## config.mk

```make
export PLATFORM = asap7
export DESIGN_NAME = uart_rx_fifo
export DESIGN_NICKNAME = d
export VERILOG_FILES = /design/src/rtl/avr_io_pkg.sv /design/src/rtl/sync_fifo.sv /design/src/rtl/uart_rx_fifo.sv
export SDC_FILE = /design/constraint.sdc
export NUM_CORES = 1
export LEC_CHECK = 0
export BUFFER_PORTS_ARGS = -buffer_cell BUFx2_ASAP7_75t_R
export CORE_MARGIN = 1
export CORE_UTILIZATION = 55
export CORNER = BC
export CTS_CLUSTER_DIAMETER = 5
export DETAILED_ROUTE_END_ITERATION = 8
export HOLD_SLACK_MARGIN = 15.0
export PLACE_DENSITY_LB_ADDON = 0.05
export SYNTH_ARGS = -nofsm -noshare
export SYNTH_HDL_FRONTEND = slang
export SYNTH_HIERARCHICAL = 1
export SYNTH_MINIMUM_KEEP_SIZE = 0
export SYNTH_SLANG_ARGS = --single-unit
export TNS_END_PERCENT = 100
```

## constraint.sdc

```tcl
# times in ps, capacitances in fF
create_clock -name clk -period 318 [get_ports clk]
set_input_delay 15.9 -clock clk [delete_from_list [all_inputs] [get_ports clk]]
set_output_delay 15.9 -clock clk [all_outputs]
set_load 1 [all_outputs]
```

## src/rtl/avr_io_pkg.sv

```systemverilog
// avr_io_pkg: shared constants, states and helpers for the AVR I/O subsystem
package avr_io_pkg;
  typedef enum logic [1:0] {IDLE, START, DATA, STOP} rx_state_t;
  localparam logic [3:0] SAMPLE_MID = 4'd8;
  localparam int DATA_BITS = 8;
  function automatic logic maj3(input logic a, input logic b, input logic c);
    return (a & b) | (a & c) | (b & c);
  endfunction
endpackage

```

## src/rtl/sync_fifo.sv

```systemverilog
// sync_fifo: register-array FIFO with pointers one bit wider than the address
module sync_fifo #(
  parameter int WIDTH = 9,
  parameter int DEPTH = 4
) (
  input  logic                     clk,
  input  logic                     rst,
  input  logic                     push,
  input  logic                     pop,
  input  logic [WIDTH-1:0]         din,
  output logic [WIDTH-1:0]         dout,
  output logic                     full,
  output logic                     empty,
  output logic [$clog2(DEPTH):0]   count
);
  localparam int AW = $clog2(DEPTH);
  localparam logic [AW:0] ONE = (AW+1)'(1);
  logic [WIDTH-1:0] mem [DEPTH];
  logic [AW:0] wptr, rptr;
  logic pop_ok, push_ok;
  assign count = wptr - rptr;
  assign empty = count == '0;
  assign full = (wptr ^ rptr) == (AW+1)'(DEPTH);
  assign pop_ok = pop && !empty;
  // a full FIFO still accepts a push when the head leaves in the same cycle
  assign push_ok = push && (!full || pop_ok);
  assign dout = empty ? '0 : mem[rptr[AW-1:0]];
  always_ff @(posedge clk) begin
    if (rst) begin
      wptr <= '0;
      rptr <= '0;
    end else begin
      if (push_ok) wptr <= wptr + ONE;
      if (pop_ok) rptr <= rptr + ONE;
    end
  end
  always_ff @(posedge clk)
    if (push_ok) mem[wptr[AW-1:0]] <= din;
endmodule

```

## src/rtl/uart_rx_fifo.sv

```systemverilog
// uart_rx_fifo: 16x oversampling 8N1 UART receiver feeding a small receive FIFO
module uart_rx_fifo
  import avr_io_pkg::*;
#(
  parameter int BAUD_DIV   = 81,
  parameter int FIFO_DEPTH = 4
) (
  input  logic                          clk,
  input  logic                          rst,
  input  logic                          rx,
  input  logic                          rd,
  output logic [7:0]                    dout,
  output logic                          fe,
  output logic                          rxc,
  output logic                          dor,
  output logic [$clog2(FIFO_DEPTH):0]   count
);
  localparam logic [15:0] DIV_MAX = 16'(BAUD_DIV - 1);
  rx_state_t state, state_n;
  logic rx_q, rx_s, rx_d, tick, start_edge, decide, vote, push, full, empty, overrun;
  logic [15:0] div;
  logic [3:0] sample;
  logic [1:0] votes;
  logic [2:0] idx;
  logic [DATA_BITS-1:0] shift;
  assign tick = div == DIV_MAX;
  assign start_edge = state == IDLE && rx_d && !rx_s;
  // the vote completes on the tick after the mid-bit sample
  assign decide = tick && sample == SAMPLE_MID + 4'd1;
  assign vote = maj3(votes[0], votes[1], rx_s);
  assign push = decide && state == STOP;
  assign overrun = push && full && !rd;
  assign rxc = !empty;
  always_ff @(posedge clk) begin
    if (rst) state <= IDLE;
    else state <= state_n;
  end
  always_comb begin
    state_n = state;
    unique case (state)
      IDLE:  if (start_edge) state_n = START;
      START: if (decide) state_n = vote ? IDLE : DATA;
      DATA:  if (decide && idx == 3'(DATA_BITS - 1)) state_n = STOP;
      STOP:  if (decide) state_n = IDLE;
    endcase
  end
  always_ff @(posedge clk) begin
    if (rst) begin
      rx_q <= 1'b1;
      rx_s <= 1'b1;
      rx_d <= 1'b1;
      div <= '0;
      sample <= '0;
      votes <= '0;
      idx <= '0;
      shift <= '0;
      dor <= 1'b0;
    end else begin
      rx_q <= rx;
      rx_s <= rx_q;
      rx_d <= rx_s;
      div <= (start_edge || tick) ? '0 : div + 16'd1;
      sample <= start_edge ? '0 : tick ? sample + 4'd1 : sample;
      if (tick && sample == SAMPLE_MID - 4'd1) votes[0] <= rx_s;
      if (tick && sample == SAMPLE_MID) votes[1] <= rx_s;
      if (decide && state == DATA) shift <= {vote, shift[DATA_BITS-1:1]};
      idx <= state != DATA ? '0 : decide ? idx + 3'd1 : idx;
      dor <= overrun || (dor && !(rd && rxc));
    end
  end
  sync_fifo #(.WIDTH(9), .DEPTH(FIFO_DEPTH)) u_fifo (
    .clk   (clk),
    .rst   (rst),
    .push  (push),
    .pop   (rd),
    .din   ({~vote, shift}),
    .dout  ({fe, dout}),
    .full  (full),
    .empty (empty),
    .count (count)
  );
endmodule
```

* Word level (Yosys, flattened, before mapping) *
Memories as Yosys holds them, arrays and structs flattened. A register that Yosys moved wholly into a read port is not among the register bits.
Index checks and enable logic that the tools add are counted.

operators by class
  add/subtract/negate cells = 6
  equality and inequality tests = 14
  muxes and demuxes = 11
  bitwise logic cells = 7
  reductions and logical operators = 27

operators by type and width
  cell                                                              count
  16-bit by 1-bit adder with 16-bit output, second input constant   1
  16-bit by 7-bit == test with 1-bit output, second input constant  1
  2-bit two-way mux                                                 7
  1-bit logical AND                                                 13
  2-bit inequality test, second input constant                      5
  3-bit by 1-bit adder with 3-bit output, second input constant     3
  9-bit two-way mux                                                 1
  4-bit == test, second input constant                              2
  2-bit case mux with 4 select lines                                1
  3-bit == test, second input constant                              2
  2-bit OR reduction                                                3
  1-bit zero test                                                   5
  4-bit by 1-bit adder with 4-bit output, second input constant     1
  2-bit == test, second input constant                              2
  4-bit by 3-bit == test with 1-bit output, second input constant   1
  4-bit AND reduction                                               1
  1-bit bitwise AND                                                 3
  3-bit zero test                                                   1
  1-bit logical OR                                                  3
  3-bit subtractor                                                  1
  3-bit bitwise XOR                                                 1
  2-bit by 1-bit == test with 1-bit output, second input constant   1
  2-bit zero test                                                   1
  1-bit two-way mux                                                 2
  other kinds (2)                                                   3

storage, ports and cells
  bits in registers = 45
  memory bits (writable) = 36
  input port bits = 4
  output and inout bits = 14
  word-level logic and storage cells = 79
  memories kept = 1

memories
  memory      depth  bits a word  rd ports  clocked after Yosys merged registers in  write ports  line             RTL
  u_fifo.mem  4      9            1         1                                        1            sync_fifo.sv:18  logic [WIDTH-1:0] mem [DEPTH];

* Longest topological paths before layout *
Gate-level depths: netlist of run 1.

  word-level depth = 8
  gate-level depth with buffers = 10
  gate-level depth less buffers = 9

* Hierarchy *
Netlist of run 1, hierarchy kept.

modules (own cells, without submodules)
  module        times used  cells an instance  area each (um^2)  seq. area each (um^2)
  sync_fifo     1           243                31.201            12.830
  uart_rx_fifo  1           196                25.777            11.372

* Worst setup path after synthesis of run 1 *
No wires, ideal clock.

  kind = flip-flop to flip-flop
  start = register div[9]
  end = memory u_fifo.mem[3][0]
  setup time = 15.1 ps
  arrival time = 289.3 ps
  required time = 302.9 ps
  path slack = 13.6 ps
  stages on the path, launching flop included = 11
  buffers on the path = 1
  clock period less this slack = 304.4 ps
  path through = DFFHQNx1 > AND4x1 > AND5x1 > NAND2x1 > OR5x1 > INVx1 > INVx1 > OR3x1 > BUFx2 > NOR2x1 > OA21x2

on the way
  cells in the longest elaborated chain, start to end = 6

RTL lines
  item                                       line                RTL
  start, declared                            uart_rx_fifo.sv:21  logic [15:0] div;
  start signal, assigned                     uart_rx_fifo.sv:62  div <= (start_edge || tick) ? '0 : div + 16'd1;
  16-bit by 7-bit == test with 1-bit output  uart_rx_fifo.sv:26  assign tick = div == DIV_MAX;
  1-bit logical AND                          uart_rx_fifo.sv:29  assign decide = tick && sample == SAMPLE_MID + 4'd1;
  1-bit logical AND                          uart_rx_fifo.sv:31  assign push = decide && state == STOP;
  net push                                   uart_rx_fifo.sv:20  logic rx_q, rx_s, rx_d, tick, start_edge, decide, vote, push, full, empty, overrun;
  1-bit logical AND                          sync_fifo.sv:26     assign push_ok = push && (!full || pop_ok);
  1-bit two-way mux                          sync_fifo.sv:38     if (push_ok) mem[wptr[AW-1:0]] <= din;
  1-bit two-way mux (not written as such)    sync_fifo.sv:38
  end, declared                              sync_fifo.sv:18

The timed path passes the listed nets, and every way through them passes these cells.

* Worst setup path in the final report of run 1 *
  start = register div[9]
  end = memory u_fifo.mem[2][3]

The elaborated chain is that of the path after synthesis.

==> run_summary.xml, run 1 <==
<?xml version="1.0" encoding="UTF-8"?>
<metrics>
  <group name="clock_network">
    <metric name="postCtsResizedCells" unit="">0</metric>
    <metric name="tritoncts_num_sinks" unit="">83</metric>
    <metric name="cts_tree" unit="">built</metric>
    <metric name="clock_tree.root_cell" unit="">BUFx2_ASAP7_75t_R</metric>
    <metric name="cts.path.max_buffers" unit="">2</metric>
    <metric name="ctsHtreeMaxLevel" unit="">3</metric>
    <metric name="cts_buffers" unit="">9</metric>
    <metric name="post-cts-setup-buffers" unit="">0</metric>
    <metric name="cts_hold_repair.buffers" unit="">12</metric>
    <metric name="worst_skew_pair.late_latency" unit="ps">48</metric>
    <metric name="cts.clk_slew.worst_paths" unit="ps">28</metric>
  </group>
  <group name="drt">
    <metric name="post_drt_via_cell_ratio" unit="">6.92</metric>
    <metric name="drt_iter0_drc" unit="">86</metric>
    <metric name="drt-pass1-iter-count" unit="">4</metric>
    <metric name="vias" unit="">3759</metric>
    <metric name="route.detailed.wl_per_inst" unit="um">1.75</metric>
    <metric name="drt.antenna.violating_nets" unit="">0</metric>
    <metric name="drc_violation_count_after_routing" unit="">0</metric>
    <metric name="routed_wl" unit="um">949</metric>
  </group>
  <group name="global_route">
    <metric name="overflow" unit="">0</metric>
    <metric name="grt_max_degree" unit="">37</metric>
    <metric name="groute.usage.overall" unit="">0.0815</metric>
    <metric name="vias_in_the_first_global_route" unit="">3522</metric>
    <metric name="first_pass_grt_wire_length" unit="um">1590</metric>
  </group>
  <group name="finish">
    <metric name="register_area" unit="um^2">24.2</metric>
    <metric name="layout.filler_cells" unit="">591</metric>
    <metric name="area.growth.synth_to_final" unit="%">7.78</metric>
    <metric name="finish.utilization" unit="">0.606</metric>
    <metric name="multi_input_comb_area" unit="um^2">28.5</metric>
    <metric name="final_nets" unit="">469</metric>
    <metric name="fraction_of_final_layout_cells_with_drive_strength_greater_than_1" unit="">0.303</metric>
    <metric name="antenna_cells" unit="">0</metric>
  </group>
  <group name="placement">
    <metric name="detail_placement_hpwl" unit="um">678</metric>
    <metric name="buffer_ports.inserted" unit="">17</metric>
    <metric name="gpl.final_weighted_congestion" unit="">0.522</metric>
  </group>
  <group name="logic_synthesis">
    <metric name="mappedNetlistNets" unit="">444</metric>
    <metric name="synthCells" unit="">439</metric>
    <metric name="ys_seq_area_frac" unit="">0.425</metric>
    <metric name="synth.most_common_cell" unit="">DFFHQNx1_ASAP7_75t_R</metric>
    <metric name="synth_common_cells" unit="">DFFHQNx1_ASAP7_75t_R (83), INVx1_ASAP7_75t_R (54), NAND2x1_ASAP7_75t_R (48)</metric>
    <metric name="synth_warnings" unit="">33</metric>
    <metric name="cell_taking_the_most_area_after_synthesis" unit="">DFFHQNx1_ASAP7_75t_R</metric>
    <metric name="synth_seq_cells" unit="">83</metric>
    <metric name="synthFlopType" unit="">DFFHQNx1_ASAP7_75t_R</metric>
    <metric name="synthArstFlopShare" unit="">0</metric>
    <metric name="synth_top_area_share" unit="">0.425</metric>
    <metric name="synth_cell_type_count" unit="">33</metric>
    <metric name="avgSynthCellArea" unit="um^2">0.130</metric>
    <metric name="synth_area" unit="um^2">57.0</metric>
    <metric name="ys_top_cells_by_area" unit="">DFFHQNx1_ASAP7_75t_R (42%), NAND2x1_ASAP7_75t_R (7.4%), OA211x2_ASAP7_75t_R (5.9%)</metric>
  </group>
  <group name="setup_path">
    <metric name="worstPathArrival" unit="ps">330</metric>
    <metric name="critical_path.startpoint_type" unit="">flop</metric>
    <metric name="criticalPathCategory" unit="">reg2reg</metric>
    <metric name="required" unit="ps">366</metric>
    <metric name="worstPathMaxFanout" unit="">10</metric>
    <metric name="depth_of_the_worst_register_to_register_path" unit="">8</metric>
    <metric name="cp-end-kind" unit="">flop</metric>
  </group>
  <group name="outcome">
    <metric name="run_status" unit="">complete, no violations</metric>
  </group>
  <group name="sta">
    <metric name="rsz_0062_raised_after_global_routing" unit="">no</metric>
    <metric name="totalNegativeSetupSlack" unit="ps">0</metric>
    <metric name="slew_viol_final" unit="">0</metric>
    <metric name="slew_headroom" unit="">0.675</metric>
    <metric name="finalHoldViolCount" unit="">0</metric>
    <metric name="max_freq" unit="MHz">3540</metric>
    <metric name="finalSetupViolCount" unit="">0</metric>
    <metric name="worstMarginPinSlew" unit="ps">104</metric>
    <metric name="fin_crit" unit="ps">282</metric>
    <metric name="timing.clock.skew" unit="ps">4.33</metric>
    <metric name="post-route-period-util" unit="">0.887</metric>
  </group>
  <group name="run">
    <metric name="number_of_max_cap_violations" unit="">0</metric>
  </group>
  <group name="floorplanning">
    <metric name="io_pins" unit="">18</metric>
    <metric name="placementRows" unit="">37</metric>
    <metric name="core_area" unit="um^2">101</metric>
    <metric name="floorplan_die_height" unit="um">12.2</metric>
    <metric name="area_enclosed_by_the_die_boundary" unit="um^2">148</metric>
    <metric name="initial_utilization" unit="">0.562</metric>
    <metric name="die_w" unit="um">12.2</metric>
  </group>
  <group name="power">
    <metric name="power" unit="mW">0.628</metric>
    <metric name="power_per_cell_area" unit="nW/um^2">10200</metric>
    <metric name="vdd_ir_drop_max" unit="uV">3160</metric>
    <metric name="static-leakage-power" unit="nW">42.8</metric>
  </group>
  <group name="worst_hold_path">
    <metric name="type_of_the_most_critical_hold_path" unit="">in2reg</metric>
    <metric name="hold-path-cell-count" unit="">4</metric>
  </group>
</metrics>
## power by group
group,internal (mW),switching (mW)
Combinational,0.00824,0.00990
Clock,0.0841,0.130
Sequential,0.393,0.00292
## layer usage
metal / vias up / routed length [um] / GRT usage
M7: - / 0 / 0
M6: 0 / 0 / 0
M5: 0 / 23 / 0.0279
M4: 24 / 54 / 0.0184
M3: 138 / 475 / 0.168
M2: 2050 / 396 / 0.184
M1: 1547 / - / -
## registers in the layout, indices dropped and copies added (netlist names), 2 cells and up, named ones only
name	count
u_fifo/rptr	3
u_fifo/mem	36
state	2
u_fifo/wptr	3
shift	8
votes	2
idx	3
div	16
sample	4
## final cells by class
class,count,area share
clock inverter,1,0.00119
multi-input combinational,280,0.465
clock buffer,15,0.0211
inverter,55,0.0396
tap,74,0.0351
timing repair buffer,35,0.0439
sequential,83,0.394
## kinds of logic after synthesis
kind of cell / synth area share
AO/OA/AOI/OAI: 0.204
AND/OR/NAND/NOR: 0.257
XOR/XNOR: 0.0338
flip-flops: 0.425
adder cells (fa/ha/maj): 0.00589
buffers and inverters: 0.0742
## worst max-delay path: stages (launching register included)
cell	delay [ps]
DFFHQNx1_ASAP7_75t_R	51
AND4x1_ASAP7_75t_R	29
AND5x1_ASAP7_75t_R	42
NAND2x1_ASAP7_75t_R	11
OR5x1_ASAP7_75t_R	33
INVx1_ASAP7_75t_R	17
AND3x1_ASAP7_75t_R	41
NAND2x1_ASAP7_75t_R	31
AO21x1_ASAP7_75t_R	22
## layout by cell type (no fill, tap or decap), drive strengths merged
cell     n
AOI21   21
OA21    24
AND2    12
OR3     23
OR2      9
OR5      6
NOR2     3
DFFHQN  83
OAI21    5
AND3    36
OAI22    1
NAND3    1
AO21    30
NOR3     3
INV     56
OR4      5
OA211   29
NAND2   48
XNOR2    8
XOR2     4
FA       1
AND4     7
BUF     50
AND5     3
MAJ      1
## metrics by stage
stage	hold slack, ps	cell area (um^2)	worst slack (ps)	cells
after floorplan	11.9	57.0	13.6	439
after global placement	31.0	59.2	41.9	515
after detailed placement	30.8	59.2	36.6	515
after CTS	17.2	61.4	37.6	543
after global routing	16.7	61.4	27.1	543
final	19.4	61.4	35.8	543
## worst paths after layout
check,start,slack (ps),endpoint
setup reg to reg,div[9],36,u_fifo/mem[2][3]
setup / recovery,div[9],36,u_fifo/mem[2][3]
hold reg to reg,rx_q,32,rx_s
hold / removal,rd,19,flop
(Power assumes the default switching activity.)
==> run 2, diff against run 1 <==
- CORE_UTILIZATION: 55 -> 35
==> run_summary.xml, run 2 (same netlist as run 1, synthesis figures left out) <==
<?xml version="1.0" encoding="UTF-8"?>
<metrics>
  <group name="drt">
    <metric name="routed_wl" unit="um">1070</metric>
    <metric name="drt.antenna.violating_nets" unit="">0</metric>
    <metric name="m4_wl" unit="um">49</metric>
    <metric name="post_drt_via_cell_ratio" unit="">6.65</metric>
    <metric name="route.m3.wl" unit="um">511</metric>
    <metric name="drc_violation_count_after_routing" unit="">0</metric>
    <metric name="route.detailed.wl_per_inst" unit="um">1.91</metric>
    <metric name="drt_iter0_drc" unit="">54</metric>
    <metric name="wirelength_m2" unit="um">493</metric>
    <metric name="drt-pass1-iter-count" unit="">2</metric>
    <metric name="vias" unit="">3737</metric>
  </group>
  <group name="finish">
    <metric name="antenna_cells" unit="">0</metric>
    <metric name="top_library_cells_by_usage_in_the_layout_fill_and_taps_aside" unit="">DFFHQNx1_ASAP7_75t_R (83), INVx1_ASAP7_75t_R (54), NAND2x1_ASAP7_75t_R (48)</metric>
    <metric name="fraction_of_final_layout_cells_with_drive_strength_greater_than_1" unit="">0.304</metric>
    <metric name="finish.utilization" unit="">0.402</metric>
    <metric name="layout_commonest_cell" unit="">DFFHQNx1_ASAP7_75t_R</metric>
    <metric name="final_nets" unit="">470</metric>
    <metric name="layout.cell_area.non_filler" unit="um^2">63.4</metric>
    <metric name="post_layout_nonfiller_instances" unit="">562</metric>
    <metric name="area.growth.synth_to_final" unit="%">11.3</metric>
    <metric name="flip_flop_count_of_the_largest_register_all_copies_and_words_added" unit="">36</metric>
    <metric name="layout.filler_cells" unit="">788</metric>
  </group>
  <group name="sta">
    <metric name="fin_crit" unit="ps">284</metric>
    <metric name="finalHoldViolCount" unit="">0</metric>
    <metric name="post-route-period-util" unit="">0.894</metric>
    <metric name="layout_setup_ws" unit="ps">33.8</metric>
    <metric name="totalNegativeSetupSlack" unit="ps">0</metric>
    <metric name="slew_headroom" unit="">0.660</metric>
    <metric name="max_freq" unit="MHz">3520</metric>
    <metric name="worstMarginPinSlew" unit="ps">109</metric>
    <metric name="slew_viol_final" unit="">0</metric>
    <metric name="finalSetupViolCount" unit="">0</metric>
    <metric name="hold_ws" unit="ps">19.0</metric>
    <metric name="rsz_0062_raised_after_global_routing" unit="">no</metric>
    <metric name="timing.clock.skew" unit="ps">3.80</metric>
  </group>
  <group name="clock_network">
    <metric name="ctsHtreeMaxLevel" unit="">3</metric>
    <metric name="worst_skew_pair.late_latency" unit="ps">49</metric>
    <metric name="cts_hold_repair.buffers" unit="">12</metric>
    <metric name="cts_buffers" unit="">9</metric>
    <metric name="cts.path.max_buffers" unit="">2</metric>
    <metric name="cts_tree" unit="">built</metric>
    <metric name="cts.clk_slew.worst_paths" unit="ps">21</metric>
    <metric name="postCtsResizedCells" unit="">0</metric>
    <metric name="post-cts-setup-buffers" unit="">0</metric>
    <metric name="clock_tree.root_cell" unit="">BUFx4_ASAP7_75t_R</metric>
    <metric name="tritoncts_num_sinks" unit="">83</metric>
  </group>
  <group name="power">
    <metric name="vdd_ir_drop_max" unit="uV">3870</metric>
    <metric name="power" unit="mW">0.796</metric>
    <metric name="power_per_cell_area" unit="nW/um^2">12500</metric>
    <metric name="static-leakage-power" unit="nW">44.4</metric>
  </group>
  <group name="global_route">
    <metric name="grt_max_degree" unit="">37</metric>
    <metric name="groute.usage.overall" unit="">0.0639</metric>
    <metric name="overflow" unit="">0</metric>
    <metric name="vias_in_the_first_global_route" unit="">3445</metric>
    <metric name="first_pass_grt_wire_length" unit="um">1740</metric>
  </group>
  <group name="setup_path">
    <metric name="worstPathBufferInverterCount" unit="">1</metric>
    <metric name="crit_path_max_incr_delay" unit="ps">50</metric>
    <metric name="worstPathArrival" unit="ps">333</metric>
    <metric name="critical_path.cell_chain" unit="">AND4x1, AND5x1, NAND2x1, OR5x1, INVx1, AND3x1, NAND2x1, AO21x1</metric>
    <metric name="worstPathMaxFanout" unit="">10</metric>
    <metric name="critical_path.startpoint_type" unit="">flop</metric>
    <metric name="cp-end-kind" unit="">flop</metric>
    <metric name="criticalPathCategory" unit="">reg2reg</metric>
    <metric name="cell_with_the_most_instances_on_the_worst_path" unit="">NAND2x1_ASAP7_75t_R</metric>
    <metric name="slowest_stage_cell_crit_path" unit="">DFFHQNx1_ASAP7_75t_R</metric>
    <metric name="timing.critical_path.max_delay_family" unit="">simple AND/OR/NAND/NOR gates</metric>
    <metric name="required" unit="ps">366</metric>
    <metric name="worst-r2r-setup-slack" unit="ps">34</metric>
  </group>
  <group name="floorplanning">
    <metric name="floorplan_die_height" unit="um">14.8</metric>
    <metric name="placementRows" unit="">46</metric>
    <metric name="core_area" unit="um^2">158</metric>
    <metric name="area_enclosed_by_the_die_boundary" unit="um^2">218</metric>
    <metric name="io_pins" unit="">18</metric>
    <metric name="die_w" unit="um">14.8</metric>
    <metric name="initial_utilization" unit="">0.362</metric>
  </group>
  <group name="placement">
    <metric name="buffer_ports.inserted" unit="">17</metric>
    <metric name="placed_cell_area" unit="um^2">59.7</metric>
    <metric name="gpl.final_weighted_congestion" unit="">0.529</metric>
    <metric name="placed_cells_incl_taps" unit="">534</metric>
    <metric name="dpl_ws" unit="ps">31.0</metric>
    <metric name="detail_placement_hpwl" unit="um">765</metric>
  </group>
  <group name="run">
    <metric name="number_of_max_cap_violations" unit="">0</metric>
  </group>
  <group name="outcome">
    <metric name="run_status" unit="">complete, no violations</metric>
  </group>
  <group name="worst_hold_path">
    <metric name="type_of_the_most_critical_hold_path" unit="">in2reg</metric>
  </group>
</metrics>
## run 2: final cells by class
class                      count  area [um^2]  area share
timing repair buffer          36         2.73      0.0430
clock inverter                 1        0.117     0.00184
clock buffer                  15         2.70      0.0425
sequential                    83         24.2       0.382
multi-input combinational    280         28.5       0.450
tap                           92         2.68      0.0423
inverter                      55         2.43      0.0384
## run 2: final timing paths
path,cells past startpoint,start,end
worst max-delay path,8,div[9],u_fifo/mem[2][7]
worst min-delay path,4,rd,flop
worst max register to register,8,div[9],u_fifo/mem[2][7]
worst min register to register,1,rx_q,rx_s
## run 2: tightest hold or removal path, cell delays in order
cell,delay (ps)
BUFx2_ASAP7_75t_R,10
BUFx2_ASAP7_75t_R,15
AND3x1_ASAP7_75t_R,18
OA21x2_ASAP7_75t_R,20
## run 2: layer usage
layer | GRT usage | vias to the layer above | part of all wire
M1 | - | 1549 | -
M2 | 0.152 | 2072 | 0.46
M3 | 0.121 | 98 | 0.48
M4 | 0.0245 | 18 | 0.046
M5 | 0.0147 | 0 | 0.018
M6 | 0 | 0 | 0
M7 | 0 | - | 0
## run 2: power by group
group | total [mW] | internal (mW) | switching [mW]
combinational | 0.0182 | 0.00824 | 0.00998
clock | 0.382 | 0.232 | 0.150
sequential | 0.396 | 0.393 | 0.00299
